This design was run with modified .lib files in place of the original ASAP7 PDK's. Gate delays, capacitances and power were changed (see the excerpt below), so these are not the results of the original ASAP7. The PDK's .lef, .gds and wire RC files are unchanged.

--- src/rtl/cam_bus_emulator.sv ---
// cam_bus_emulator: OV7670-style RGB565 camera bus source (PCLK, VSYNC, HREF, DATA)
// fed by an internal pattern generator; framing outputs change only on PCLK falling edges.
module cam_bus_emulator #(
    parameter int WIDTH        = 176,
    parameter int HEIGHT       = 144,
    parameter int VSYNC_LINES  = 3,
    parameter int VBP_LINES    = 17,
    parameter int VFP_LINES    = 10,
    parameter int HBLANK_BYTES = 144
) (
    input  logic        CLK,
    input  logic        RESET_N,
    input  logic        ENABLE,
    input  logic [1:0]  MODE,
    input  logic [15:0] COLOR,
    output logic        PCLK_OUT,
    output logic        VSYNC_OUT,
    output logic        HREF_OUT,
    output logic [7:0]  DATA_OUT,
    output logic        BUSY,
    output logic        FRAME_DONE,
    output logic [7:0]  FRAME_CNT
);
    localparam logic [15:0] LAST_BYTE = 16'(2 * WIDTH + HBLANK_BYTES - 1);
    localparam logic [15:0] ACT_BYTES = 16'(2 * WIDTH);
    localparam logic [15:0] BAR_LAST  = 16'(WIDTH / 8 - 1);
    localparam logic [15:0] BARS [8] = '{16'hFFFF, 16'hFFE0, 16'h07FF, 16'h07E0,
                                         16'hF81F, 16'hF800, 16'h001F, 16'h0000};

    typedef enum logic [2:0] {IDLE, VSYNC, VBACK, ACTIVE, VFRONT} state_t;

    state_t      state_q, state_d;
    logic [15:0] byte_q, byte_d, line_q, line_d, bar_sub_q, bar_sub_d, n_lines;
    logic [15:0] color_q, color_d, pix;
    logic [2:0]  bar_q, bar_d;
    logic [1:0]  mode_q, mode_d;
    logic [4:0]  x_d;
    logic [7:0]  data_q, data_d, cnt_q;
    logic        pclk_q, vsync_q, href_q, busy_q, done_q;
    logic        last_byte, last_line, frame_end, href_d, new_pix;

    // Everything with a _d suffix describes the byte-time that starts at the next PCLK fall.
    always_comb begin
        n_lines   = (state_q == VSYNC)  ? 16'(VSYNC_LINES) :
                    (state_q == VBACK)  ? 16'(VBP_LINES)   :
                    (state_q == ACTIVE) ? 16'(HEIGHT)      : 16'(VFP_LINES);
        last_byte = byte_q == LAST_BYTE;
        last_line = line_q == n_lines - 16'd1;
        frame_end = state_q == VFRONT && last_byte && last_line;
        state_d   = state_q;
        byte_d    = last_byte ? 16'd0 : byte_q + 16'd1;
        line_d    = line_q;
        mode_d    = mode_q;
        color_d   = color_q;
        if (state_q == IDLE) begin
            byte_d = 16'd0;
            if (ENABLE) state_d = VSYNC;
        end else if (last_byte) begin
            line_d = last_line ? 16'd0 : line_q + 16'd1;
            if (last_line)
                state_d = (state_q == VSYNC)  ? VBACK  :
                          (state_q == VBACK)  ? ACTIVE :
                          (state_q == ACTIVE) ? VFRONT :
                          ENABLE ? VSYNC : IDLE;
        end
        if (state_d == VSYNC && state_q != VSYNC) begin
            mode_d  = MODE;
            color_d = COLOR;
        end
        // Colour-bar index tracked by a pixel sub-counter so no divider is needed.
        new_pix   = !byte_d[0] && bar_sub_q == BAR_LAST;
        bar_sub_d = (byte_d == 16'd0 || new_pix) ? 16'd0 : !byte_d[0] ? bar_sub_q + 16'd1 : bar_sub_q;
        bar_d     = (byte_d == 16'd0) ? 3'd0 : new_pix ? bar_q + 3'd1 : bar_q;
        x_d       = byte_d[5:1];
        pix       = (mode_d == 2'd0) ? color_d :
                    (mode_d == 2'd1) ? BARS[bar_d] :
                    (mode_d == 2'd2) ? {x_d, 11'd0} :
                    (x_d[3] ^ line_d[3]) ? 16'hFFFF : 16'h0000;
        href_d    = state_d == ACTIVE && byte_d < ACT_BYTES;
        data_d    = href_d ? (byte_d[0] ? pix[7:0] : pix[15:8]) : 8'd0;
    end

    always_ff @(posedge CLK or negedge RESET_N) begin
        if (!RESET_N) begin
            pclk_q    <= 1'b0;
            state_q   <= IDLE;
            byte_q    <= 16'd0;
            line_q    <= 16'd0;
            bar_sub_q <= 16'd0;
            bar_q     <= 3'd0;
            mode_q    <= 2'd0;
            color_q   <= 16'd0;
            vsync_q   <= 1'b0;
            href_q    <= 1'b0;
            data_q    <= 8'd0;
            busy_q    <= 1'b0;
            done_q    <= 1'b0;
            cnt_q     <= 8'd0;
        end else begin
            pclk_q <= ~pclk_q;
            done_q <= !pclk_q && frame_end;
            if (!pclk_q && frame_end) cnt_q <= cnt_q + 8'd1;
            if (pclk_q) begin
                state_q   <= state_d;
                byte_q    <= byte_d;
                line_q    <= line_d;
                bar_sub_q <= bar_sub_d;
                bar_q     <= bar_d;
                mode_q    <= mode_d;
                color_q   <= color_d;
                vsync_q   <= state_d == VSYNC;
                href_q    <= href_d;
                data_q    <= data_d;
                busy_q    <= state_d != IDLE;
            end
        end
    end

    assign PCLK_OUT   = pclk_q;
    assign VSYNC_OUT  = vsync_q;
    assign HREF_OUT   = href_q;
    assign DATA_OUT   = data_q;
    assign BUSY       = busy_q;
    assign FRAME_DONE = done_q;
    assign FRAME_CNT  = cnt_q;
endmodule
--- config.mk ---
export PLATFORM = asap7
export DESIGN_NAME = cam_bus_emulator
export DESIGN_NICKNAME = d
export VERILOG_FILES = /design/src/rtl/cam_bus_emulator.sv
export SDC_FILE = /design/constraint.sdc
export NUM_CORES = 1
export LEC_CHECK = 0
export ABC_CLOCK_PERIOD_IN_PS = 360
export BUFFER_PORTS_ARGS = -buffer_cell BUFx2_ASAP7_75t_R
export CORE_ASPECT_RATIO = 1.5
export CORE_MARGIN = 2
export CORE_UTILIZATION = 40
export CORNER = TC
export CTS_CLUSTER_SIZE = 28
export DETAILED_ROUTE_END_ITERATION = 12
export SYNTH_ARGS = -nofsm -noshare
export SYNTH_HDL_FRONTEND = slang
export SYNTH_SLANG_ARGS = --single-unit
export TC_NLDM_LIB_FILES = /design/modified/asap7sc7p5t_AO_RVT_TT_nldm_211120.lib /design/modified/asap7sc7p5t_INVBUF_RVT_TT_nldm_220122.lib /design/modified/asap7sc7p5t_OA_RVT_TT_nldm_211120.lib /design/modified/asap7sc7p5t_SIMPLE_RVT_TT_nldm_211120.lib /design/modified/asap7sc7p5t_SEQ_RVT_TT_nldm_220123.lib
--- constraint.sdc ---
# times in ps, capacitances in fF
create_clock -name CLK -period 360 [get_ports CLK]
set_clock_uncertainty 20 [all_clocks]
set_input_delay 18 -clock CLK [delete_from_list [all_inputs] [get_ports CLK]]
set_output_delay 18 -clock CLK [all_outputs]
set_load 5 [all_outputs]
--- asap7_excerpts/config.mk ---
# Excerpt of asap7/config.mk
# A value set with ?= is a default, which the design's own settings replace.
export DONT_USE_CELLS          = *x1p*_ASAP7* *xp*_ASAP7*
export DONT_USE_CELLS          += SDF* ICG*
export IO_PLACER_H             ?= M4
export IO_PLACER_V             ?= M5
export PLACE_DENSITY ?= 0.60
export MIN_ROUTING_LAYER       ?= M2
export MIN_CLK_ROUTING_LAYER   ?= M4
export MAX_ROUTING_LAYER       ?= M7
--- asap7_excerpts/tech.lef ---
# Excerpt of asap7/lef/asap7_tech_1x_201209.lef
LAYER M1
  TYPE ROUTING ;
  DIRECTION VERTICAL ;
  PITCH 0.036 ;
  WIDTH 0.018 ;
END M1
LAYER M2
  TYPE ROUTING ;
  DIRECTION HORIZONTAL ;
  WIDTH 0.018 ;
  PITCH 0.045 0.036 ;
END M2
LAYER M3
  TYPE ROUTING ;
  DIRECTION VERTICAL ;
  PITCH 0.036 ;
  WIDTH 0.018 ;
END M3
LAYER M4
  TYPE ROUTING ;
  DIRECTION HORIZONTAL ;
  PITCH 0.048 ;
  WIDTH 0.024 ;
END M4
LAYER M5
  TYPE ROUTING ;
  DIRECTION VERTICAL ;
  PITCH 0.048 ;
  WIDTH 0.024 ;
END M5
LAYER M6
  TYPE ROUTING ;
  DIRECTION HORIZONTAL ;
  PITCH 0.064 ;
  WIDTH 0.032 ;
END M6
LAYER M7
  TYPE ROUTING ;
  DIRECTION VERTICAL ;
  PITCH 0.064 ;
  WIDTH 0.032 ;
  TYPE ROUTING ;
  DIRECTION VERTICAL ;
END M7
# Excerpt of asap7/lef/asap7sc7p5t_28_R_1x_220121a.lef
SITE asap7sc7p5t
  CLASS CORE ;
  SIZE 0.054 BY 0.270 ;
END asap7sc7p5t
--- asap7_excerpts/setRC.tcl ---
# Excerpt of asap7/setRC.tcl
# Resistance in kohm and capacitance in fF, per um of wire. Final timing uses extracted values instead.
set_layer_rc -layer M2 -resistance 4.62311E-02 -capacitance 1.84542E-01
set_layer_rc -layer M3 -resistance 3.63251E-02 -capacitance 1.53955E-01
set_layer_rc -layer M4 -resistance 2.03083E-02 -capacitance 1.89434E-01
set_layer_rc -layer M5 -resistance 1.93005E-02 -capacitance 1.71593E-01
set_layer_rc -layer M6 -resistance 1.18619E-02 -capacitance 1.76146E-01
set_layer_rc -layer M7 -resistance 1.25311E-02 -capacitance 1.47030E-01
set_wire_rc -signal -resistance 3.23151E-02 -capacitance 1.73323E-01
set_wire_rc -clock -resistance 5.13971E-02 -capacitance 1.44549E-01
--- asap7_excerpts/modified/cells.lib ---
/* modified .lib (not the original values) */
/* An excerpt, not the whole library; the values are the modified ones that the flow read. It holds,
   for a selection of cell families, the type with the most instances after synthesis of the first
   run. It also covers part of the worst setup path after synthesis of the first run. Delay tables
   are given for some arcs of that path, cut to the rows and columns near its slews and loads. Of an
   arc's conditions, only those that set its delay on the path are kept. The other tables are
   samples, cut to their first index points. All files have the units and conditions of the first.
   Everything else is left out. */
/* /design/modified/asap7sc7p5t_AO_RVT_TT_nldm_211120.lib (modified) */
library (asap7sc7p5t_AO_RVT_TT_nldm_211120) {
  delay_model : table_lookup;
  capacitive_load_unit (1,ff);
  leakage_power_unit : "1pW";
  time_unit : "1ps";
  voltage_unit : "1V";
  nom_voltage : 0.7;
  lu_table_template (delay_template_7x7_x1) {
    variable_1 : input_net_transition;
    variable_2 : total_output_net_capacitance;
  }
  power_lut_template (power_template_7x7_x1) {
    variable_1 : input_transition_time;
    variable_2 : total_output_net_capacitance;
  }
  cell (AO21x1_ASAP7_75t_R) {
    area : 0.08748;
    leakage_power () {
      value : 139.533;
    }
    pin (Y) {
      direction : output;
      function : "(A1 * A2) + (B)";
      timing () {
        related_pin : "A1";
        timing_sense : positive_unate;
        timing_type : combinational;
        cell_rise (delay_template_7x7_x1) {
          index_1 ("5, 10, 20");
          index_2 ("0.72, 1.44");
          values ( \
            "12.2848, 14.696", \
            "13.1011, 15.5111", \
            "14.6005, 17.0131" \
          );
        }
      }
      internal_power () {
        related_pin : "B";
        when : "(!A1 * !A2)";
        rise_power (power_template_7x7_x1) {
          index_1 ("5, 10");
          index_2 ("0.72, 1.44");
          values ( \
            "0.0646861, 0.0672806", \
            "0.0620237, 0.0644717" \
          );
        }
      }
    }
    pin (A1) {
      direction : input;
      capacitance : 0.539344;
    }
    pin (A2) {
      direction : input;
      capacitance : 0.552919;
    }
    pin (B) {
      direction : input;
      capacitance : 0.553615;
    }
  }
}
/* /design/modified/asap7sc7p5t_INVBUF_RVT_TT_nldm_220122.lib (modified) */
library (asap7sc7p5t_INVBUF_RVT_TT_nldm_211120) {
  lu_table_template (delay_template_7x7_x1) {
    variable_1 : input_net_transition;
    variable_2 : total_output_net_capacitance;
  }
  cell (BUFx2_ASAP7_75t_R) {
    area : 0.0729;
    leakage_power () {
      value : 117.326;
    }
    pin (Y) {
      direction : output;
      function : "A";
    }
    pin (A) {
      direction : input;
      capacitance : 0.496879;
    }
  }
  cell (BUFx6f_ASAP7_75t_R) {
    area : 0.1458;
    pin (Y) {
      direction : output;
      function : "A";
      timing () {
        related_pin : "A";
        timing_sense : positive_unate;
        timing_type : combinational;
        cell_rise (delay_template_7x7_x1) {
          index_1 ("10, 20");
          index_2 ("2.88, 5.76, 11.52");
          values ( \
            "11.1655, 12.8088, 15.7046", \
            "13.4133, 15.0499, 17.9337" \
          );
        }
      }
    }
    pin (A) {
      direction : input;
      capacitance : 1.11867;
    }
  }
  cell (INVx1_ASAP7_75t_R) {
    area : 0.04374;
    leakage_power () {
      value : 30.1837;
    }
    pin (Y) {
      direction : output;
      function : "!A";
      timing () {
        related_pin : "A";
        timing_sense : negative_unate;
        timing_type : combinational;
        cell_rise (delay_template_7x7_x1) {
          index_1 ("5, 10, 20");
          index_2 ("0.72, 1.44");
          values ( \
            "7.87415, 11.219", \
            "9.91727, 13.2421", \
            "13.2162, 17.4062" \
          );
        }
      }
    }
    pin (A) {
      direction : input;
      capacitance : 0.495942;
    }
  }
}
/* /design/modified/asap7sc7p5t_OA_RVT_TT_nldm_211120.lib (modified) */
library (asap7sc7p5t_OA_RVT_TT_nldm_211120) {
  lu_table_template (delay_template_7x7_x1) {
    variable_1 : input_net_transition;
    variable_2 : total_output_net_capacitance;
  }
  cell (OA22x2_ASAP7_75t_R) {
    area : 0.1458;
    pin (Y) {
      direction : output;
      function : "(A1 * B1) + (A1 * B2) + (A2 * B1) + (A2 * B2)";
      timing () {
        related_pin : "A2";
        timing_sense : positive_unate;
        timing_type : combinational;
        when : "(!A1 * B1 * !B2)";
        cell_rise (delay_template_7x7_x1) {
          index_1 ("5, 10");
          index_2 ("1.44, 2.88");
          values ( \
            "18.0687, 21.1635", \
            "19.4417, 22.5052" \
          );
        }
      }
    }
    pin (A1) {
      direction : input;
      capacitance : 0.437788;
    }
    pin (A2) {
      direction : input;
      capacitance : 0.46869;
    }
    pin (B1) {
      direction : input;
      capacitance : 0.400122;
    }
    pin (B2) {
      direction : input;
      capacitance : 0.443727;
    }
  }
  cell (OAI21x1_ASAP7_75t_R) {
    area : 0.11664;
    leakage_power () {
      value : 170.904;
    }
    pin (Y) {
      direction : output;
      function : "(!A1 * !A2) + (!B)";
    }
    pin (A1) {
      direction : input;
      capacitance : 0.88992;
    }
    pin (A2) {
      direction : input;
      capacitance : 0.761998;
    }
    pin (B) {
      direction : input;
      capacitance : 1.00055;
    }
  }
}
/* /design/modified/asap7sc7p5t_SIMPLE_RVT_TT_nldm_211120.lib (modified) */
library (asap7sc7p5t_SIMPLE_RVT_TT_nldm_211120) {
  lu_table_template (delay_template_7x7_x1) {
    variable_1 : input_net_transition;
    variable_2 : total_output_net_capacitance;
  }
  power_lut_template (power_template_7x7_x1) {
    variable_1 : input_transition_time;
    variable_2 : total_output_net_capacitance;
  }
  cell (AND3x1_ASAP7_75t_R) {
    area : 0.08748;
    leakage_power () {
      value : 82.6232;
    }
    pin (Y) {
      direction : output;
      function : "(A * B * C)";
    }
    pin (A) {
      direction : input;
      capacitance : 0.471804;
    }
    pin (B) {
      direction : input;
      capacitance : 0.442412;
    }
    pin (C) {
      direction : input;
      capacitance : 0.441832;
    }
  }
  cell (AND4x1_ASAP7_75t_R) {
    area : 0.10206;
    pin (Y) {
      direction : output;
      function : "(A * B * C * D)";
      timing () {
        related_pin : "B";
        timing_sense : positive_unate;
        timing_type : combinational;
        cell_rise (delay_template_7x7_x1) {
          index_1 ("10, 20, 40, 80");
          index_2 ("0.72, 1.44");
          values ( \
            "26.158, 29.8975", \
            "28.1213, 31.8518", \
            "32.0719, 35.8463", \
            "37.8371, 41.7004" \
          );
        }
      }
    }
    pin (A) {
      direction : input;
      capacitance : 0.475696;
    }
    pin (B) {
      direction : input;
      capacitance : 0.442017;
    }
    pin (C) {
      direction : input;
      capacitance : 0.439443;
    }
    pin (D) {
      direction : input;
      capacitance : 0.454223;
    }
  }
  cell (AND4x2_ASAP7_75t_R) {
    area : 0.11664;
    pin (Y) {
      direction : output;
      function : "(A * B * C * D)";
      timing () {
        related_pin : "C";
        timing_sense : positive_unate;
        timing_type : combinational;
        cell_rise (delay_template_7x7_x1) {
          index_1 ("10, 20, 40");
          index_2 ("1.44, 2.88");
          values ( \
            "32.8125, 37.0675", \
            "34.4594, 38.7238", \
            "37.6253, 41.8815" \
          );
        }
      }
    }
    pin (A) {
      direction : input;
      capacitance : 0.475282;
    }
    pin (B) {
      direction : input;
      capacitance : 0.440924;
    }
    pin (C) {
      direction : input;
      capacitance : 0.438946;
    }
    pin (D) {
      direction : input;
      capacitance : 0.452653;
    }
  }
  cell (NAND2x1_ASAP7_75t_R) {
    area : 0.08748;
    leakage_power () {
      value : 94.8849;
    }
    pin (Y) {
      direction : output;
      function : "(!A) + (!B)";
      timing () {
        related_pin : "A";
        timing_sense : negative_unate;
        timing_type : combinational;
        cell_rise (delay_template_7x7_x1) {
          index_1 ("5, 10");
          index_2 ("0.72, 1.44, 2.88");
          values ( \
            "6.95266, 8.93867, 12.8123", \
            "8.10197, 10.1532, 14.0139" \
          );
        }
      }
      internal_power () {
        related_pin : "B";
        rise_power (power_template_7x7_x1) {
          index_1 ("5, 10");
          index_2 ("0.72, 1.44");
          values ( \
            "0.14736, 0.153222", \
            "0.141563, 0.146156" \
          );
        }
      }
    }
    pin (A) {
      direction : input;
      capacitance : 0.960478;
    }
    pin (B) {
      direction : input;
      capacitance : 0.960621;
    }
  }
  cell (NOR2x1_ASAP7_75t_R) {
    area : 0.08748;
    leakage_power () {
      value : 59.0852;
    }
    pin (Y) {
      direction : output;
      function : "(!A * !B)";
      timing () {
        related_pin : "A";
        timing_sense : negative_unate;
        timing_type : combinational;
        cell_rise (delay_template_7x7_x1) {
          index_1 ("5, 10");
          index_2 ("0.72, 1.44");
          values ( \
            "10.7305, 13.9744", \
            "12.469, 15.7384" \
          );
        }
      }
    }
    pin (A) {
      direction : input;
      capacitance : 1.08147;
    }
    pin (B) {
      direction : input;
      capacitance : 1.09855;
    }
  }
  cell (OR3x1_ASAP7_75t_R) {
    area : 0.08748;
    leakage_power () {
      value : 66.187;
    }
    pin (Y) {
      direction : output;
      function : "(A) + (B) + (C)";
    }
    pin (A) {
      direction : input;
      capacitance : 0.615169;
    }
    pin (B) {
      direction : input;
      capacitance : 0.575184;
    }
    pin (C) {
      direction : input;
      capacitance : 0.575482;
    }
  }
  cell (OR3x2_ASAP7_75t_R) {
    area : 0.10206;
    pin (Y) {
      direction : output;
      function : "(A) + (B) + (C)";
      timing () {
        related_pin : "C";
        timing_sense : positive_unate;
        timing_type : combinational;
        cell_rise (delay_template_7x7_x1) {
          index_1 ("20, 40");
          index_2 ("2.88, 5.76");
          values ( \
            "16.8435, 20.9189", \
            "20.5618, 24.6716" \
          );
        }
      }
    }
    pin (A) {
      direction : input;
      capacitance : 0.615118;
    }
    pin (B) {
      direction : input;
      capacitance : 0.573156;
    }
    pin (C) {
      direction : input;
      capacitance : 0.603689;
    }
  }
  cell (TIEHIx1_ASAP7_75t_R) {
    area : 0.04374;
    leakage_power () {
      value : 0.815455;
    }
    pin (H) {
      direction : output;
      function : "1";
    }
  }
  cell (XNOR2x2_ASAP7_75t_R) {
    area : 0.16038;
    leakage_power () {
      value : 236.537;
    }
    pin (Y) {
      direction : output;
      function : "(A * B) + (!A * !B)";
    }
    pin (A) {
      direction : input;
      capacitance : 0.81703;
    }
    pin (B) {
      direction : input;
      capacitance : 0.789892;
    }
  }
  cell (XOR2x1_ASAP7_75t_R) {
    area : 0.17496;
    pin (Y) {
      direction : output;
      function : "(A * !B) + (!A * B)";
      timing () {
        related_pin : "A";
        timing_sense : positive_unate;
        timing_type : combinational;
        when : "!B";
        cell_rise (delay_template_7x7_x1) {
          index_1 ("40, 80");
          index_2 ("0.72, 1.44, 2.88");
          values ( \
            "27.8573, 31.0367, 37.1323", \
            "34.4757, 37.6326, 43.6478" \
          );
        }
      }
    }
    pin (A) {
      direction : input;
      capacitance : 1.27596;
    }
    pin (B) {
      direction : input;
      capacitance : 1.27897;
    }
  }
}
/* /design/modified/asap7sc7p5t_SEQ_RVT_TT_nldm_220123.lib (modified) */
library (asap7sc7p5t_SEQ_RVT_TT_nldm_220123) {
  lu_table_template (delay_template_7x7) {
    variable_1 : input_net_transition;
    variable_2 : total_output_net_capacitance;
  }
  power_lut_template (passive_power_template_7x1) {
    variable_1 : input_transition_time;
  }
  cell (DFFASRHQNx1_ASAP7_75t_R) {
    area : 0.37908;
    leakage_power () {
      value : 340.495;
    }
    pin (QN) {
      direction : output;
      function : "IQN";
      timing () {
        related_pin : "CLK";
        timing_sense : non_unate;
        timing_type : rising_edge;
        cell_rise (delay_template_7x7) {
          index_1 ("5, 10");
          index_2 ("2.88, 5.76, 11.52");
          values ( \
            "67.6017, 82.273, 107.522", \
            "69.3996, 84.0719, 109.322" \
          );
        }
      }
    }
    pin (CLK) {
      direction : input;
      capacitance : 0.495302;
      internal_power () {
        when : "(!D * !RESETN * !SETN * !QN)";
        rise_power (passive_power_template_7x1) {
          index_1 ("5, 10, 20");
          values ( \
            "0.248323, 0.24562, 0.241082" \
          );
        }
      }
    }
    pin (D) {
      direction : input;
      capacitance : 0.600997;
    }
    pin (RESETN) {
      direction : input;
      capacitance : 0.791575;
    }
    pin (SETN) {
      direction : input;
      capacitance : 1.15501;
    }
    ff (IQN,IQNN) {
      clear : "!SETN";
      clocked_on : "CLK";
      next_state : "!D";
      preset : "!RESETN";
    }
  }
}
(results with the modified .lib)
# [Word-level counts from Yosys, hierarchy flattened]
# Memories as Yosys holds them, arrays and structs flattened.
# Cells that the tools add are included.
[classes] n_addsub=6 order_cmp=2 eq_ne=13 n_mux=30 bitwise_logic=4 n_reduce_logical=15
[op_table] op="16-bit 2-to-1 mux" count=12
[op_table] op="16-bit by 1-bit adder with 16-bit output (second input constant)" count=3
[op_table] op="8-bit 2-to-1 mux" count=5
[op_table] op="3-bit 2-to-1 mux" count=9
[op_table] op="16-bit equality test" count=1
[op_table] op="16-bit by 5-bit equality test with 1-bit output (second input constant)" count=1
[op_table] op="16-bit by 9-bit equality test with 1-bit output (second input constant)" count=1
[op_table] op="16-bit zero test" count=1
[op_table] op="16-bit by 9-bit < comparator with 1-bit output (second input constant)" count=1
[op_table] op="3-bit by 2-bit equality test with 1-bit output (second input constant)" count=3
[op_table] op="8-bit by 1-bit subtractor with 9-bit output (second input constant)" count=1
[op_table] op="8-bit by 1-bit adder with 8-bit output (second input constant)" count=1
[op_table] op="4-bit 2-to-1 mux" count=2
[op_table] op="3-bit by 1-bit equality test with 1-bit output (second input constant)" count=2
[op_table] op="1-bit logical AND" count=6
[op_table] op="4-bit greater-or-equal comparator (second input constant)" count=1
[op_table] op="3-bit NOT with 4-bit output" count=1
[op_table] op="3-bit by 1-bit adder with 3-bit output (second input constant)" count=1
[op_table] op="3-bit equality test (second input constant)" count=1
[op_table] op="3-bit zero test" count=1
[op_table] op="3-bit by 1-bit inequality test with 1-bit output (second input constant)" count=1
[op_table] op="3-bit AND reduction" count=1
[op_table] op="3-bit nonzero test" count=1
[op_table] op="2-bit by 1-bit equality test with 1-bit output (second input constant)" count=1
[op_table] op="10 further kinds" count=12
[word_totals] regBits=93 mem_bits_ro=128 input_bits=21 out_inout_bits=21 elab_cells=86 mem_count=1
[memory_table] name="(no name shown)" words=8 word_bits=16 read_ports=1 rd_ports_with_merged_regs=0 wr=0 line_no="76" source="(mode_d == 2'd1) ? BARS[bar_d] :"

# [Logic depth before layout (Yosys ltp)]
# Gate-level depths: netlist of the first run.
[logic_depth] depth_word=18 ltp_mapped=13 ltp_nobuf=10

# [Worst setup path after synthesis of the first run]
# No wires, ideal clock.
[synth_path] path_type="flip-flop to flip-flop" startpoint="reg state_q[1]" endpoint="reg data_q[5], in the netlist DATA_OUT[5]" setup_time_ps=19.3 arrival_ps=347.4 t_required_ps=320.7 setup_slack_ps=-26.7 stages_incl_launch_ff=12 n_path_buf=1 period_less_slack_ps=386.7 cell_sequence="DFFASRHQNx1 XOR2x1 AND2x4 XNOR2x1 AND4x1 AND5x2 OR3x2 AND4x2 BUFx6f OA211x2 OA31x2 OA22x2"
[synth_between] elab_chain_len=18 elab_cells_between_ends=47 classes_between="add/sub (1); order compare (1); eq/ne (9); mux (26); bitwise (2); reduce/logical (7); memory (1)"
[synth_lines] element="start: declaration" line_no="32" source="state_t state_q, state_d;"
[synth_lines] element="start signal: assignment" line_no="104" source="state_q <= state_d;"
[synth_lines] element="3-bit by 2-bit equality test with 1-bit output" line_no="46, 63"
[synth_lines] element="8-bit 2-to-1 mux" line_no="46" source="(state_q == ACTIVE) ? 16'(HEIGHT) : 16'(VFP_LINES);"
[synth_lines] element="8-bit 2-to-1 mux" line_no="45" source="(state_q == VBACK) ? 16'(VBP_LINES) :"
[synth_lines] element="8-bit 2-to-1 mux" line_no="44" source="n_lines = (state_q == VSYNC) ? 16'(VSYNC_LINES) :"
[synth_lines] element="8-bit by 1-bit subtractor with 9-bit output" line_no="48" source="last_line = line_q == n_lines - 16'd1;"
[synth_lines] element="16-bit equality test" line_no="48"
[synth_lines] element="3-bit 2-to-1 mux" line_no="60" source="if (last_line)"
[synth_lines] element="3-bit 2-to-1 mux" line_no="58" source="end else if (last_byte) begin"
[synth_lines] element="(+2 left out)"
[synth_lines] element="1-bit logical AND" line_no="66" source="if (state_d == VSYNC && state_q != VSYNC) begin"
[synth_lines] element="2-bit 2-to-1 mux" line_no="66"
[synth_lines] element="2-bit equality test" line_no="77" source="(mode_d == 2'd2) ? {x_d, 11'd0} :"
[synth_lines] element="16-bit 2-to-1 mux" line_no="77"
[synth_lines] element="16-bit 2-to-1 mux" line_no="76"
[synth_lines] element="16-bit 2-to-1 mux" line_no="75" source="pix = (mode_d == 2'd0) ? color_d :"
[synth_lines] element="8-bit 2-to-1 mux" line_no="80" source="data_d = href_d ? (byte_d[0] ? pix[7:0] : pix[15:8]) : 8'd0;"
[synth_lines] element="8-bit 2-to-1 mux *" line_no="80"
[synth_lines] element="end signal: assignment" line_no="113" source="data_q <= data_d;"
[synth_lines] element="end: declaration" line_no="38" source="logic [7:0] data_q, data_d, cnt_q;"
# Mark *: on every way between the ends. The rest lies on a longest branch, timed or not. The select of a mux whose other input is x is not followed.
# A chain may end at the register's enable or synchronous reset.

# [Final worst setup path of the first run]
[layout_path] startpoint="reg state_q[0]" endpoint="reg data_q[5], in the netlist DATA_OUT[5]"
# Same word-level chain as after synthesis.

# [Use of the excerpt's cells after synthesis of the first run]
[synth_cells_by_type] cell="DFFASRHQNx1" count=93 area_um2=35.254
[synth_cells_by_type] cell="AO21x1" count=59 area_um2=5.161
[synth_cells_by_type] cell="INVx1" count=54 area_um2=2.362
[synth_cells_by_type] cell="NAND2x1" count=50 area_um2=4.374
[synth_cells_by_type] cell="AND3x1" count=34 area_um2=2.974
[synth_cells_by_type] cell="OR3x1" count=34 area_um2=2.974
[synth_cells_by_type] cell="NOR2x1" count=31 area_um2=2.712
[synth_cells_by_type] cell="BUFx2" count=30 area_um2=2.187
[synth_cells_by_type] cell="OAI21x1" count=22 area_um2=2.566
[synth_cells_by_type] cell="AND4x1" count=20 area_um2=2.041
[synth_cells_by_type] cell="XNOR2x2" count=14 area_um2=2.245
[synth_cells_by_type] cell="OA22x2" count=2 area_um2=0.292
[synth_cells_by_type] cell="OR3x2" count=2 area_um2=0.204
[synth_cells_by_type] cell="XOR2x1" count=1 area_um2=0.175
[synth_cells_by_type] cell="BUFx6f" count=1 area_um2=0.146
[synth_cells_by_type] cell="AND4x2" count=1 area_um2=0.117
[synth_cells_by_type] cell="TIEHIx1" count=1 area_um2=0.044
[synth_cells_by_type] cell="other types (26)" count=160 area_um2=19.027
[synth_cells_by_type] cell="total" count=609 area_um2=84.856

# [Worst setup path after synthesis of the first run, arc by arc]
# No wires, ideal clock.
[synth_launch] path_type="flip-flop to flip-flop" launch_clock_arrival_ps=0.0
[synth_path_arcs] cell="DFFASRHQNx1" pins="CLK to QN" edges="rise to rise" in_slew_ps=0.0 load_cap_fF=3.65 cell_delay_ps=69.7
[synth_path_arcs] cell="XOR2x1" pins="A to Y" edges="rise to rise" in_slew_ps=47.6 load_cap_fF=1.75 cell_delay_ps=33.6
[synth_path_arcs] cell="AND2x4" pins="B to Y" edges="rise to rise" in_slew_ps=29.5 load_cap_fF=1.65 cell_delay_ps=21.7
[synth_path_arcs] cell="XNOR2x1" pins="B to Y" edges="rise to rise" in_slew_ps=8.6 load_cap_fF=2.11 cell_delay_ps=24.9
[synth_path_arcs] cell="AND4x1" pins="B to Y" edges="rise to rise" in_slew_ps=27.7 load_cap_fF=1.19 cell_delay_ps=32.1
[synth_path_arcs] cell="AND5x2" pins="E to Y" edges="rise to rise" in_slew_ps=17.0 load_cap_fF=3.17 cell_delay_ps=41.6
[synth_path_arcs] cell="OR3x2" pins="C to Y" edges="rise to rise" in_slew_ps=21.9 load_cap_fF=3.09 cell_delay_ps=17.5
[synth_path_arcs] cell="AND4x2" pins="C to Y" edges="rise to rise" in_slew_ps=11.8 load_cap_fF=1.76 cell_delay_ps=34.1
[synth_path_arcs] cell="BUFx6f" pins="A to Y" edges="rise to rise" in_slew_ps=16.6 load_cap_fF=4.25 cell_delay_ps=13.4
[synth_path_arcs] cell="OA211x2" pins="B to Y" edges="rise to rise" in_slew_ps=7.3 load_cap_fF=0.85 cell_delay_ps=21.6
[synth_path_arcs] cell="OA31x2" pins="A3 to Y" edges="rise to rise" in_slew_ps=9.9 load_cap_fF=0.47 cell_delay_ps=20.0
[synth_path_arcs] cell="OA22x2" pins="A2 to Y" edges="rise to rise" in_slew_ps=8.2 load_cap_fF=0.60 cell_delay_ps=17.1
[synth_path_end] arrival_ps=347.4 t_required_ps=320.7 setup_slack_ps=-26.7

(results with the modified .lib)
==> results of run 1 <==
per-stage QoR:
step / instances / power [mW]
6_report: 1039 / 0.730
2_1_floorplan: 701 / 0.491
5_1_grt: 1039 / 0.761
4_1_cts: 1022 / 0.721
3_3_place_gp: 932 / 0.546
3_5_place_dp: 932 / 0.550
final cells by class:
class	count	area, sq um
sequential	93	35.3
inverter	56	2.54
timing repair buffer	232	19.3
multi-input combinational	421	44.9
clock buffer	9	0.919
fill	1149	96.5
tap	130	3.79
clock inverter	5	0.306
tie	93	4.07
sequential cells by signal, indices dropped and copies added (netlist names):
register,count
BUSY,1
DATA_OUT,8
FRAME_CNT,8
FRAME_DONE,1
HREF_OUT,1
PCLK_OUT,1
VSYNC_OUT,1
bar_q,3
bar_sub_q,16
byte_q,16
color_q,16
line_q,16
mode_q,2
state_q,3
cells by family after synthesis:
| family | count (synthesis) | share of synthesized area, % |
|---|---|---|
| compound gates | 145 | 18.9 |
| simple gates | 248 | 27.8 |
| other cells | 1 | 0.0515 |
| buf+inv | 95 | 6.56 |
| flops | 93 | 41.5 |
| xor+xnor | 27 | 5.15 |
where the power goes:
part | internal, mW | switching, mW | total (mW)
clock network | 0.0388 | 0.100 | 0.139
registers | 0.236 | 0.0325 | 0.269
logic | 0.165 | 0.158 | 0.323
total | 0.440 | 0.290 | 0.730
cells in the final DEF (no fill, tap or decap), types with 18 or more instances in the layout:
master / count
OA21x2_ASAP7_75t_R: 18
TIEHIx1_ASAP7_75t_R: 93
NAND2x1_ASAP7_75t_R: 47
NOR2x1_ASAP7_75t_R: 26
BUFx2_ASAP7_75t_R: 113
AND3x1_ASAP7_75t_R: 33
OR3x1_ASAP7_75t_R: 33
BUFx3_ASAP7_75t_R: 110
DFFASRHQNx1_ASAP7_75t_R: 93
OAI21x1_ASAP7_75t_R: 22
OA211x2_ASAP7_75t_R: 19
INVx1_ASAP7_75t_R: 51
AO21x1_ASAP7_75t_R: 59
OR2x2_ASAP7_75t_R: 21
AND4x1_ASAP7_75t_R: 21
AND2x2_ASAP7_75t_R: 22
metal layers:
layer / wire, um / track usage [%]
M4: 109 / 1.21
M6: 0 / 0
M3: 1120 / 16.1
M7: 0 / 0
M5: 42 / 1.77
M2: 679 / 13.8
worst register-to-register path, stage delays in order (launching register included):
cell	delay, ps
DFFASRHQNx1_ASAP7_75t_R	58
BUFx3_ASAP7_75t_R	16
XOR2x1_ASAP7_75t_R	24
AND2x4_ASAP7_75t_R	20
XNOR2x1_ASAP7_75t_R	23
AND4x1_ASAP7_75t_R	35
AND5x2_ASAP7_75t_R	36
OR3x2_ASAP7_75t_R	17
BUFx6f_ASAP7_75t_R	11
AO22x1_ASAP7_75t_R	17
OA211x2_ASAP7_75t_R	32
OA31x2_ASAP7_75t_R	27
OA22x2_ASAP7_75t_R	18
worst max path at each step:
| stage | slack [ps] | start | end | cells past startpoint |
|---|---|---|---|---|
| finish | -9 | state_q[0] | DATA_OUT[5] | 12 |
| global placement | -4 | state_q[1] | DATA_OUT[5] | 11 |
| global route | -16 | state_q[2] | DATA_OUT[5] | 11 |
| floorplan | -20 | state_q[1] | DATA_OUT[5] | 11 |
| CTS | -7 | state_q[0] | DATA_OUT[5] | 12 |
| detailed placement | -10 | state_q[1] | DATA_OUT[5] | 11 |
repair_timing:
action                                 CTS  global route
resized for setup                        3            18
endpoints found under the hold margin   63             0
setup buffers                            4            16
pin swaps                               19            30
setup endpoints to repair                9            25
hold buffers                            71             0
cloned                                   1             1
==> results list, run 1 <==
- Post-synthesis sequential element count: 93
- Die X: 15.9 um
- Mean post-synth cell area: 0.139 sq um
- Pin count of the biggest net entering global routing: 51
- The final reports fail on setup timing.
* Cell with the largest stage delay on the worst path: DFFASRHQNx1_ASAP7_75t_R
- After detailed routing, the number of vias per cell comes to 6.46.
- The worst setup path is of the flip-flop to flip-flop kind.
- The placed instances occupy a cell area of 102 sq um.
- Final hold analysis gives a worst-case slack of 0.511 ps.
- The number of antenna diodes in the final layout is 0.
- Crit path DAT: 375 ps
* Total global routing track utilization: 6.87%
* Grt total ovfl: 0
- Crit path required time: 366 ps
- Across the run, the number of max-cap violations was 0.
- Share of final-layout standard cells stronger than drive strength 1: 42.2%
* Worst path cell trace: BUFx3 -> XOR2x1 -> AND2x4 -> XNOR2x1 -> AND4x1 -> AND5x2 -> OR3x2 -> BUFx6f -> AO22x1 -> OA211x2 -> OA31x2 -> OA22x2
- The cell sitting at the root of the clock tree is a BUFx4_ASAP7_75t_R.
- Library cell with the highest instance count after synthesis: DFFASRHQNx1_ASAP7_75t_R
- For this run, the number of Yosys warnings is 1.
- After detailed routing, the average wire length per cell comes to 1.88 um.
- Worst Setup End Kind: flip-flop
- The clock reaches the later pin of the worst-skew pair after 44 ps.
- Setup repair after global routing missed its margin: true
* Maximum cell stage delay along the critical path: 58 ps
- Leakage power total: 94.2 nW
* Cell area power density: 6570 nW/um^2
* First-pass GRT wire length: 3.13 mm
* Crit path buffers/inverters: 2
- The cell family contributing the most delay on the critical path is simple AND/OR/NAND/NOR gates.
- Setup violations remaining at the end of the flow were counted as 8.
- Instance count of the mapped netlist: 609
- From bottom edge to top edge, the die measures 21.8 um.
* CTS tree: done
* Area leader, netlist: DFFASRHQNx1_ASAP7_75t_R
* Gpl congestion: 0.565
* Maximum vdd ir drop: 2110 uV
- Reg2reg setup slack: -9 ps
* Run status: finished with violations
- Subtracting the final worst setup slack from the clock period gives 369 ps.
- Netlist cell types: 43
- Hpwl dp: 1.43 mm
- Level count of the clock H-tree: 3
- Top cells by area, synth: DFFASRHQNx1_ASAP7_75t_R, AO21x1_ASAP7_75t_R, NAND2x1_ASAP7_75t_R, AND3x1_ASAP7_75t_R, OR3x1_ASAP7_75t_R
- Post-route worst setup slack: -8.59 ps
* Antenna-violating nets left: 0
- Number of standard-cell rows in the floorplan: 65
- Along the worst path, the maximum fanout reaches 6.
- Share of the core filled with cells: 53.5%
* Number of nets at the end of the flow: 927
- Number of clock buffers inserted by TritonCTS: 9
- The worst register-to-register path begins at state_q[0].
* Min-Delay Path Class: input pin to async pin
* Cell Area, Synth: 84.9 sq um
- After routing the design area is 111 sq um.
- During placement, the flow inserted port buffers numbering 41.
* DR pass1 iterations: 6
- Hold Fails Final Rpt: 0
- The max-slew violation total from the final report came to 0.
* Routed wire length: 1.95 mm
- Startpoint type of the worst setup path: flip-flop
- Area growth syn-to-layout: 30.9%
- End of the worst register-to-register path: DATA_OUT[5]
- Placeable Area: 208 sq um
- In the finished design, the share of the clock period the worst path needs comes to 102%.
* Max Clock Freq: 2.71 GHz
- Clock-pin slew on the worst setup and hold paths: 19 ps
- The via count of the first global-routing pass was 6441.
- Summed over its instances, the top area cell type makes up 41.5% of the synthesized netlist area.
- Synth async-reset ratio: 100%
- Relative slew slack: 51.2%
* Clock sinks: 93
- Among all flip-flop cells after synthesis, the most frequent one is DFFASRHQNx1_ASAP7_75t_R.
- By count the netlist is led by DFFASRHQNx1_ASAP7_75t_R, AO21x1_ASAP7_75t_R, INVx1_ASAP7_75t_R, NAND2x1_ASAP7_75t_R.
- Final-layout setup total negative slack: -45.9 ps
- At the pin with the least slew margin, the transition time is 156 ps.
* Starting utilization of the core area: 40.9%
- Final routed DRC violation total: 0
- The share of the Yosys chip area taken by registers is 41.5%.
- DRT iter0 DRCs: 157
- During I/O placement, the number of pins put on the boundary was 42.
- No sink is reached through more buffers than the 2 on the longest clock path.
- Die footprint: 347 sq um
- At the placement stage, the worst setup path has a slack of -9.68 ps.
* DR vias: 6714
* Reg2Reg Depth: 12
Note: power is estimated with default switching activity, not from simulation.
==> run 2: changes to the inputs <==
- CTS_BUF_LIST: not set -> BUFx8_ASAP7_75t_R
(results with the modified .lib)
==> results list, run 2 (synthesized netlist as in run 1, its figures left out) <==
- The buffer levels on the longest clock path came to 2 (unchanged).
* M4 WL: 103 um (-5.5%)
- From synthesis to final layout, the design area changed by 28.5%.
- The transition time of the tightest slew-check pin was 151 ps (-5.47 ps).
- Hold Fails Final Rpt: 0 (unchanged)
- The first-pass GRT wire length was 3.11 mm (-0.86%).
* Placeable Area: 208 sq um (unchanged)
- Die X: 15.9 um (unchanged)
- Following the worst setup path forward leads to its endpoint at DATA_OUT[5].
- The global placement routability congestion came to 0.565 (unchanged).
* Power Internal: 0.467 mW (+6.3%)
- Number of nets at the end of the flow: 898 (-3.1%)
- In this run the worst setup path begins at byte_q[5].
- Crit path buffers/inverters: 3 (+1)
- Relative slew slack: 52.9% (+1.7 points)
* NetSw: 0.290 mW (about the same)
* Footprint of the flip-flops and latches: 35.3 sq um (unchanged)
* GR M3 Demand/Resource: 15.9% (-0.17 points)
- The count of maximum capacitance violations was 0 (unchanged).
- The post-detailed-route wirelength per cell was 1.91 um (+1.4%).
- The max-slew violation total from the final report came to 0 (unchanged).
* I/O pin cnt: 42 (unchanged)
* Cell with the largest stage delay on the worst path: DFFASRHQNx1_ASAP7_75t_R
- Reg2Reg Depth: 12 (unchanged)
- Post-route M2 wirelength: 675 um (-0.59%)
- The worst path required time was 370 ps (+4 ps).
- The global-route usage over all layers was 6.82% (-0.051 points).
- DR pass1 iterations: 4 (-2)
- The checks that failed: setup timing.
- The endpoint identified for the worst register-to-register timing path is DATA_OUT[5].
- Clock sinks: 93 (unchanged)
- Setup repair after global routing missed its margin: true
- The critical path is of the flip-flop to flip-flop type.
- The maximum frequency from static timing analysis is 2.72 GHz (+0.21%).
- The power density over the cells is 6950 nW/um^2 (+5.7%).
* Leading cell type in the layout, fill and taps excluded: BUFx3_ASAP7_75t_R
- Seq pwr share: 35.6% (-1.2 points)
- The DRC violation count after routing came to 0 (unchanged).
* Routed wire length: 1.93 mm (-1.4%)
- The die extent in y was 21.8 um (unchanged).
* Die footprint: 347 sq um (unchanged)
* Worst-Skew Late Latency: 37 ps (-7 ps)
* Crit path DAT: 378 ps (+3 ps)
- GR Util M2: 13.7% (-0.050 points)
* Worst Setup End Kind: flip-flop
- Startpoint type of the worst setup path: flip-flop
- Port Buf Inserts: 41 (unchanged)
- The path length in cells of the critical path was 12 (unchanged).
- Detailed-routed wire length on M3: 1.10 mm (-1.8%)
* Start of the worst register-to-register path: byte_q[5]
- The reg-to-reg setup timing slack is -8 ps (about the same).
- The final period utilization came to 102% (-0.21 points).
- Traced cell by cell, the critical path runs through OR3x1 -> INVx1 -> AND4x1 -> BUFx6f -> BUFx3 -> OR2x2 -> OR3x1 -> NAND3x1 -> OA211x2 -> AO221x1 -> OA211x2 -> OA22x2.
- The iteration-0 DRC count of the detailed router was 122 (-22%).
- Antenna-violating nets left: 0 (unchanged)
- Maximum vdd ir drop: 2360 uV (+12%)
- The count of H-tree levels built during CTS is 3 (unchanged).
* Hpwl dp: 1.43 mm (unchanged)
* Leakage power total: 91.6 nW (-2.7%)
- Share of final-layout standard cells stronger than drive strength 1: 39.7% (-2.6 points)
- In this run the clock root is driven by a BUFx8_ASAP7_75t_R.
- The final critical-path setup slack was -7.84 ps (+0.755 ps).
- The combinational power share was 41.7% (-2.5 points).
* Number of clock buffers inserted by TritonCTS: 9 (unchanged)
* Final-layout setup total negative slack: -42.9 ps (+3.00 ps)
- Clock-pin slew on the worst setup and hold paths: 12 ps (-6 ps)
- The clock share of power is 22.7% (+3.7 points).
* Grt peak-use layer: M3
* Total power: 0.758 mW (+3.7%)
- Multi-input logic area: 44.6 sq um (-0.68%)
- Commonest cells after routing, fill and taps aside: BUFx3_ASAP7_75t_R, DFFASRHQNx1_ASAP7_75t_R, TIEHIx1_ASAP7_75t_R, BUFx2_ASAP7_75t_R, AO21x1_ASAP7_75t_R
- The via count came to 6607 (-1.6%).
- The global routing usage on M4 came to 1.20% (-0.011 points).
* Grt total ovfl: 0 (unchanged)
- Number of global-route vias before repair: 6335 (-1.6%)
* Min cycle time layout: 368 ps (-0.755 ps)
- The fraction of power spent switching nets is 38.3% (-1.5 points).
- The run finished, with violations left.
- The number of inserted diodes came to 0 (unchanged).
- Among cell families on the critical path, the largest total delay comes from simple AND/OR/NAND/NOR gates.
- Filler cell count in the final layout: 1137 (-1.0%)
- The pre-CTS setup slack is -9.68 ps (unchanged).
* Starting utilization of the core area: 40.9% (unchanged)
* Number of standard-cell rows in the floorplan: 65 (unchanged)
- The largest stage delay on the critical path is 67 ps (+10 ps).
- Min-Delay Path Class: input pin to async pin
* CTS tree: done
- The final-report setup violation count is 9 (+1).
* Largest driver fanout on the critical path: 6 (unchanged)
- Pin count of the biggest net entering global routing: 51 (unchanged)
- The via density per instance was 6.54 (+1.2%).
[run 2: cell count changes in the layout (fill, tap and decap cells not counted), sizes merged]
cell,previous run,this run
BUF,241,212
[run 2: metal layers]
metal / share of wire [%] / vias to the layer above
M1: - / 2550
M2: 35 / 3784
M3: 57 / 239
M4: 5.3 / 34
M5: 2.3 / 0
M6: 0 / 0
M7: 0 / -
[run 2: worst min-delay path by stage]
stage	to	depth (start not counted)	startpoint	slack (ps)
3_5_place_dp	color_q[14]	2	COLOR[14]	13
6_report	HREF_OUT	5	RESET_N	3
5_1_grt	color_q[13]	5	COLOR[13]	3
2_1_floorplan	BUSY	0	RESET_N	-24
4_1_cts	mode_q[1]	4	MODE[1]	2
3_3_place_gp	color_q[13]	2	COLOR[13]	13
[run 2: timing repair]
item                                    4_1_cts  5_1_grt
pin swaps                                    19       15
gates cloned                                  1        0
hold buffers                                 52        0
hold endpoints to repair                     59        0
setup buffers                                 4        7
endpoints found under the setup margin        9       22
gates resized for setup                       4        7
[run 2: power by group through the flow]
stage	Sequential [mW]	Clock [mW]	Combinational, mW
after detailed placement	0.272	0	0.278
after global routing	0.272	0.186	0.330
after CTS	0.269	0.178	0.307
final	0.269	0.172	0.316
after global placement	0.271	0	0.275
after floorplan	0.273	0	0.217
[run 2: final cells by class]
| type | count | area share [%] |
|---|---|---|
| flip-flops and latches | 93 | 32.3 |
| clock buffers | 9 | 1.44 |
| multi-input cells | 421 | 40.9 |
| inverters | 56 | 2.31 |
| clock inverters | 5 | 0.281 |
| tie cells | 93 | 3.73 |
| well taps | 130 | 3.48 |
| repair buffers | 203 | 15.5 |
[run 2: stage by stage]
step	utilization (%)	hold WS [ps]	std cells	area, sq um
floorplan	-	-24.0	701	89.3
global placement	49.1	12.6	932	102
detailed placement	49.1	12.8	932	102
CTS	52.1	2.10	1003	108
global route	52.5	2.51	1010	109
finish	52.5	3.13	1010	109
[run 2: worst register-to-register path: cells and delay by family, from the launching register on]
family / cells / stage delay (ps)
flops: 1 / 67
buf+inv: 3 / 47
simple gates: 5 / 115
compound gates: 4 / 112
==> run 3: changes to the inputs <==
- CORE_UTILIZATION: 40 -> 57
- PLACE_DENSITY: not set -> 0.81
(results with the modified .lib)
==> results list, run 3 (synthesized netlist as in run 1, its figures left out) <==
* Final-layout setup total negative slack: -69.0 ps (-26.0 ps)
- The maximum frequency from static timing analysis was 2.69 GHz (-0.95%).
* Final routed DRC violation total: 0 (unchanged)
* Worst Setup End Kind: flip-flop
- Setup repair after global routing missed its margin: true
* Hpwl dp: 1.38 mm (-3.4%)
- The effective utilization at floorplan was 58.9% (+18 points).
* Footprint of the flip-flops and latches: 35.3 sq um (unchanged)
- Maximum cell stage delay along the critical path: 68 ps (about the same)
- In this run the clock root is driven by a BUFx8_ASAP7_75t_R.
- DRT iter0 DRCs: 159 (+30%)
* Number of clock buffers inserted by TritonCTS: 9 (unchanged)
* Crit path DAT: 382 ps (+4 ps)
- The post-detailed-route wirelength per cell is 1.99 um (+4.4%).
* Startpoint type of the worst setup path: flip-flop
- Commonest cells after routing, fill and taps aside: BUFx3_ASAP7_75t_R, BUFx2_ASAP7_75t_R, DFFASRHQNx1_ASAP7_75t_R, TIEHIx1_ASAP7_75t_R, AO21x1_ASAP7_75t_R
- Maximum Capacitance Violations: 0 (unchanged)
* Min-Delay Path Class: input pin to async pin
- The ratio of cells with drive above 1 in the final layout is 41.0% (+1.4 points).
* Cell family with the largest share of critical-path delay: simple AND/OR/NAND/NOR gates
- The transition time of the tightest slew-check pin came to 154 ps (+2.93 ps).
- I/O pin cnt: 42 (unchanged)
* DR vias: 6858 (+3.8%)
- The buffer levels on the longest clock path was 2 (unchanged).
- The critical path is of the flip-flop to flip-flop type.
- The maximum VDD drop came to 4010 uV (+70%).
* Final Max Tran Viols: 0 (unchanged)
- Port Buf Inserts: 41 (unchanged)
- Hold Slack: 4.36 ps (+1.23 ps)
- The global-route congestion overflow total was 0 (unchanged).
* Pin count of the biggest net entering global routing: 47 (-7.8%)
- The sink count of the clock tree came to 93 (unchanged).
- Design Area, Final: 110 sq um (+0.84%)
- Vertical die dimension: 18.9 um (-13%)
- The overall routed net length is 1.99 mm (+3.3%).
* Detailed-routed wire length on M3: 1.18 mm (+7.0%)
- Antenna-violating nets left: 0 (unchanged)
- The floorplan die area came to 264 sq um (-24%).
- The length of routed M4 wiring was 165 um (+60%).
* Level count of the clock H-tree: 3 (unchanged)
* Number of standard-cell rows in the floorplan: 54 (-17%)
- The final-report setup violation count came to 10 (+1).
* Number of global-route vias before repair: 6444 (+1.7%)
- The number of inserted diodes is 0 (unchanged).
- The clock insertion delay at the later pin of the skew report came to 37 ps (about the same).
* Total global routing track utilization: 8.72% (+1.9 points)
- The checks that failed: setup timing.
* Start of the worst register-to-register path: state_q[1]
- Gpl congestion: 0.633 (+12%)
* Post-route M2 wirelength: 601 um (-11%)
- The count of fill cells added during filler insertion is 613 (-46%).
- The worst slew margin relative to its limit was 52.0% (-0.91 points).
* Most used cell along the critical path: BUFx3_ASAP7_75t_R
- Leakage power total: 94.2 nW (+2.9%)
- The die extent in x came to 14.0 um (-12%).
- The power density over the cells came to 7040 nW/um^2 (+1.3%).
- Leading cell type in the layout, fill and taps excluded: BUFx3_ASAP7_75t_R
- The signal on the critical path passes through BUFx3 -> INVx3 -> AND4x1 -> OR2x2 -> AND4x1 -> AND5x2 -> BUFx3 -> OAI21x1 -> AND4x2 -> BUFx3 -> OA211x2 -> OR3x1 -> AO32x1.
- First-pass GRT wire length: 3.11 mm (about the same)
* Run status: finished with violations
* Clock-pin slew on the worst setup and hold paths: 12 ps (about the same)
* Hold Fails Final Rpt: 0 (unchanged)
- Post-route worst setup slack: -11.4 ps (-3.54 ps)
- Via density: 6.86 (+4.8%)
* Cell with the largest stage delay on the worst path: DFFASRHQNx1_ASAP7_75t_R
- The number of nets in the layout came to 908 (+1.1%).
- TritonCTS built the clock tree.
- The endpoint identified for the worst register-to-register timing path is DATA_OUT[0].
- Largest driver fanout on the critical path: 5 (-1)
- The multi-input logic area was 44.7 sq um (about the same).
* DR pass1 iterations: 4 (unchanged)
* Crit path buffers/inverters: 4 (+1)
- Placement-stage cell area: 100 sq um (-1.6%)
- Placeable Area: 144 sq um (-31%)
- Min cycle time layout: 371 ps (+3.54 ps)
- The worst path required time was 370 ps (about the same).
- The depth of the worst register-to-register path is 13 (+1).
* Area growth syn-to-layout: 29.6%
- Share of the clock period used by the worst path: 103% (+0.98 points)
- Reg2reg setup slack: -11 ps (-4 ps)
==> run 3: cell types whose count changed in the layout (fill, tap and decap cells not counted), moves of 2 or more <==
cell and delta:
AND4x1_ASAP7_75t_R -2, AND4x2_ASAP7_75t_R +2, BUFx2_ASAP7_75t_R +2, BUFx3_ASAP7_75t_R +8, INVx1_ASAP7_75t_R -2, INVx5_ASAP7_75t_R +2
==> run 3: how the worst max path moves through the flow <==
stage	startpoint	endpoint	cells past startpoint
2_1_floorplan	state_q[1]	DATA_OUT[5]	11
3_3_place_gp	state_q[0]	DATA_OUT[5]	10
3_5_place_dp	state_q[1]	DATA_OUT[5]	10
4_1_cts	state_q[1]	DATA_OUT[5]	11
5_1_grt	state_q[1]	DATA_OUT[0]	13
6_report	state_q[1]	DATA_OUT[0]	13
==> run 3: metal layers <==
metal	vias to the layer above	GRT usage [%]
M3	467	20.8
M1	2571	-
M5	2	2.03
M4	48	1.50
M7	-	0
M6	0	0
M2	3770	17.2
==> run 3: where the power goes <==
part	switching [mW]	internal, mW	leakage (nW)
Clock	0.114	0.0745	2.25
Sequential	0.0308	0.237	16.6
Combinational	0.158	0.160	75.4
==> run 3: through the flow <==
step                      worst slack (ps)  utilization (%)  power (mW)  instances
final                                -11.4             76.3       0.774       1000
after global routing                 -16.7             76.3       0.798       1000
after CTS                            -5.70             75.0       0.764        983
after detailed placement             -20.3             69.6       0.545        900
after global placement               -13.3             69.6       0.538        900
after floorplan                      -20.2                -       0.491        701
==> run 3: area by class of cell <==
class,instances,area share (%)
Timing Repair Buffer,213,16.3
Clock inverter,7,0.729
Clock buffer,9,1.43
Tie cell,93,3.70
Sequential cell,93,32.1
Tap cell,108,2.86
Inverter,56,2.32
Multi-Input combinational cell,421,40.6
==> run 3: what timing repair did <==
| action | in CTS | in global routing |
|---|---|---|
| pin swaps | 20 | 28 |
| setup endpoints to repair | 14 | 23 |
| cloned | 1 | 1 |
| hold endpoints to repair | 63 | 0 |
| setup buffers | 12 | 16 |
| resized for setup | 14 | 8 |
| hold buffers | 54 | 0 |
==> run 3: worst register-to-register path: stages, from the launching register on <==
cell and delay (ps):
DFFASRHQNx1_ASAP7_75t_R 68, BUFx3_ASAP7_75t_R 20, INVx3_ASAP7_75t_R 11, AND4x1_ASAP7_75t_R 30
OR2x2_ASAP7_75t_R 16, AND4x1_ASAP7_75t_R 33, AND5x2_ASAP7_75t_R 37, BUFx3_ASAP7_75t_R 14
OAI21x1_ASAP7_75t_R 11, AND4x2_ASAP7_75t_R 24, BUFx3_ASAP7_75t_R 14, OA211x2_ASAP7_75t_R 28
OR3x1_ASAP7_75t_R 19, AO32x1_ASAP7_75t_R 22
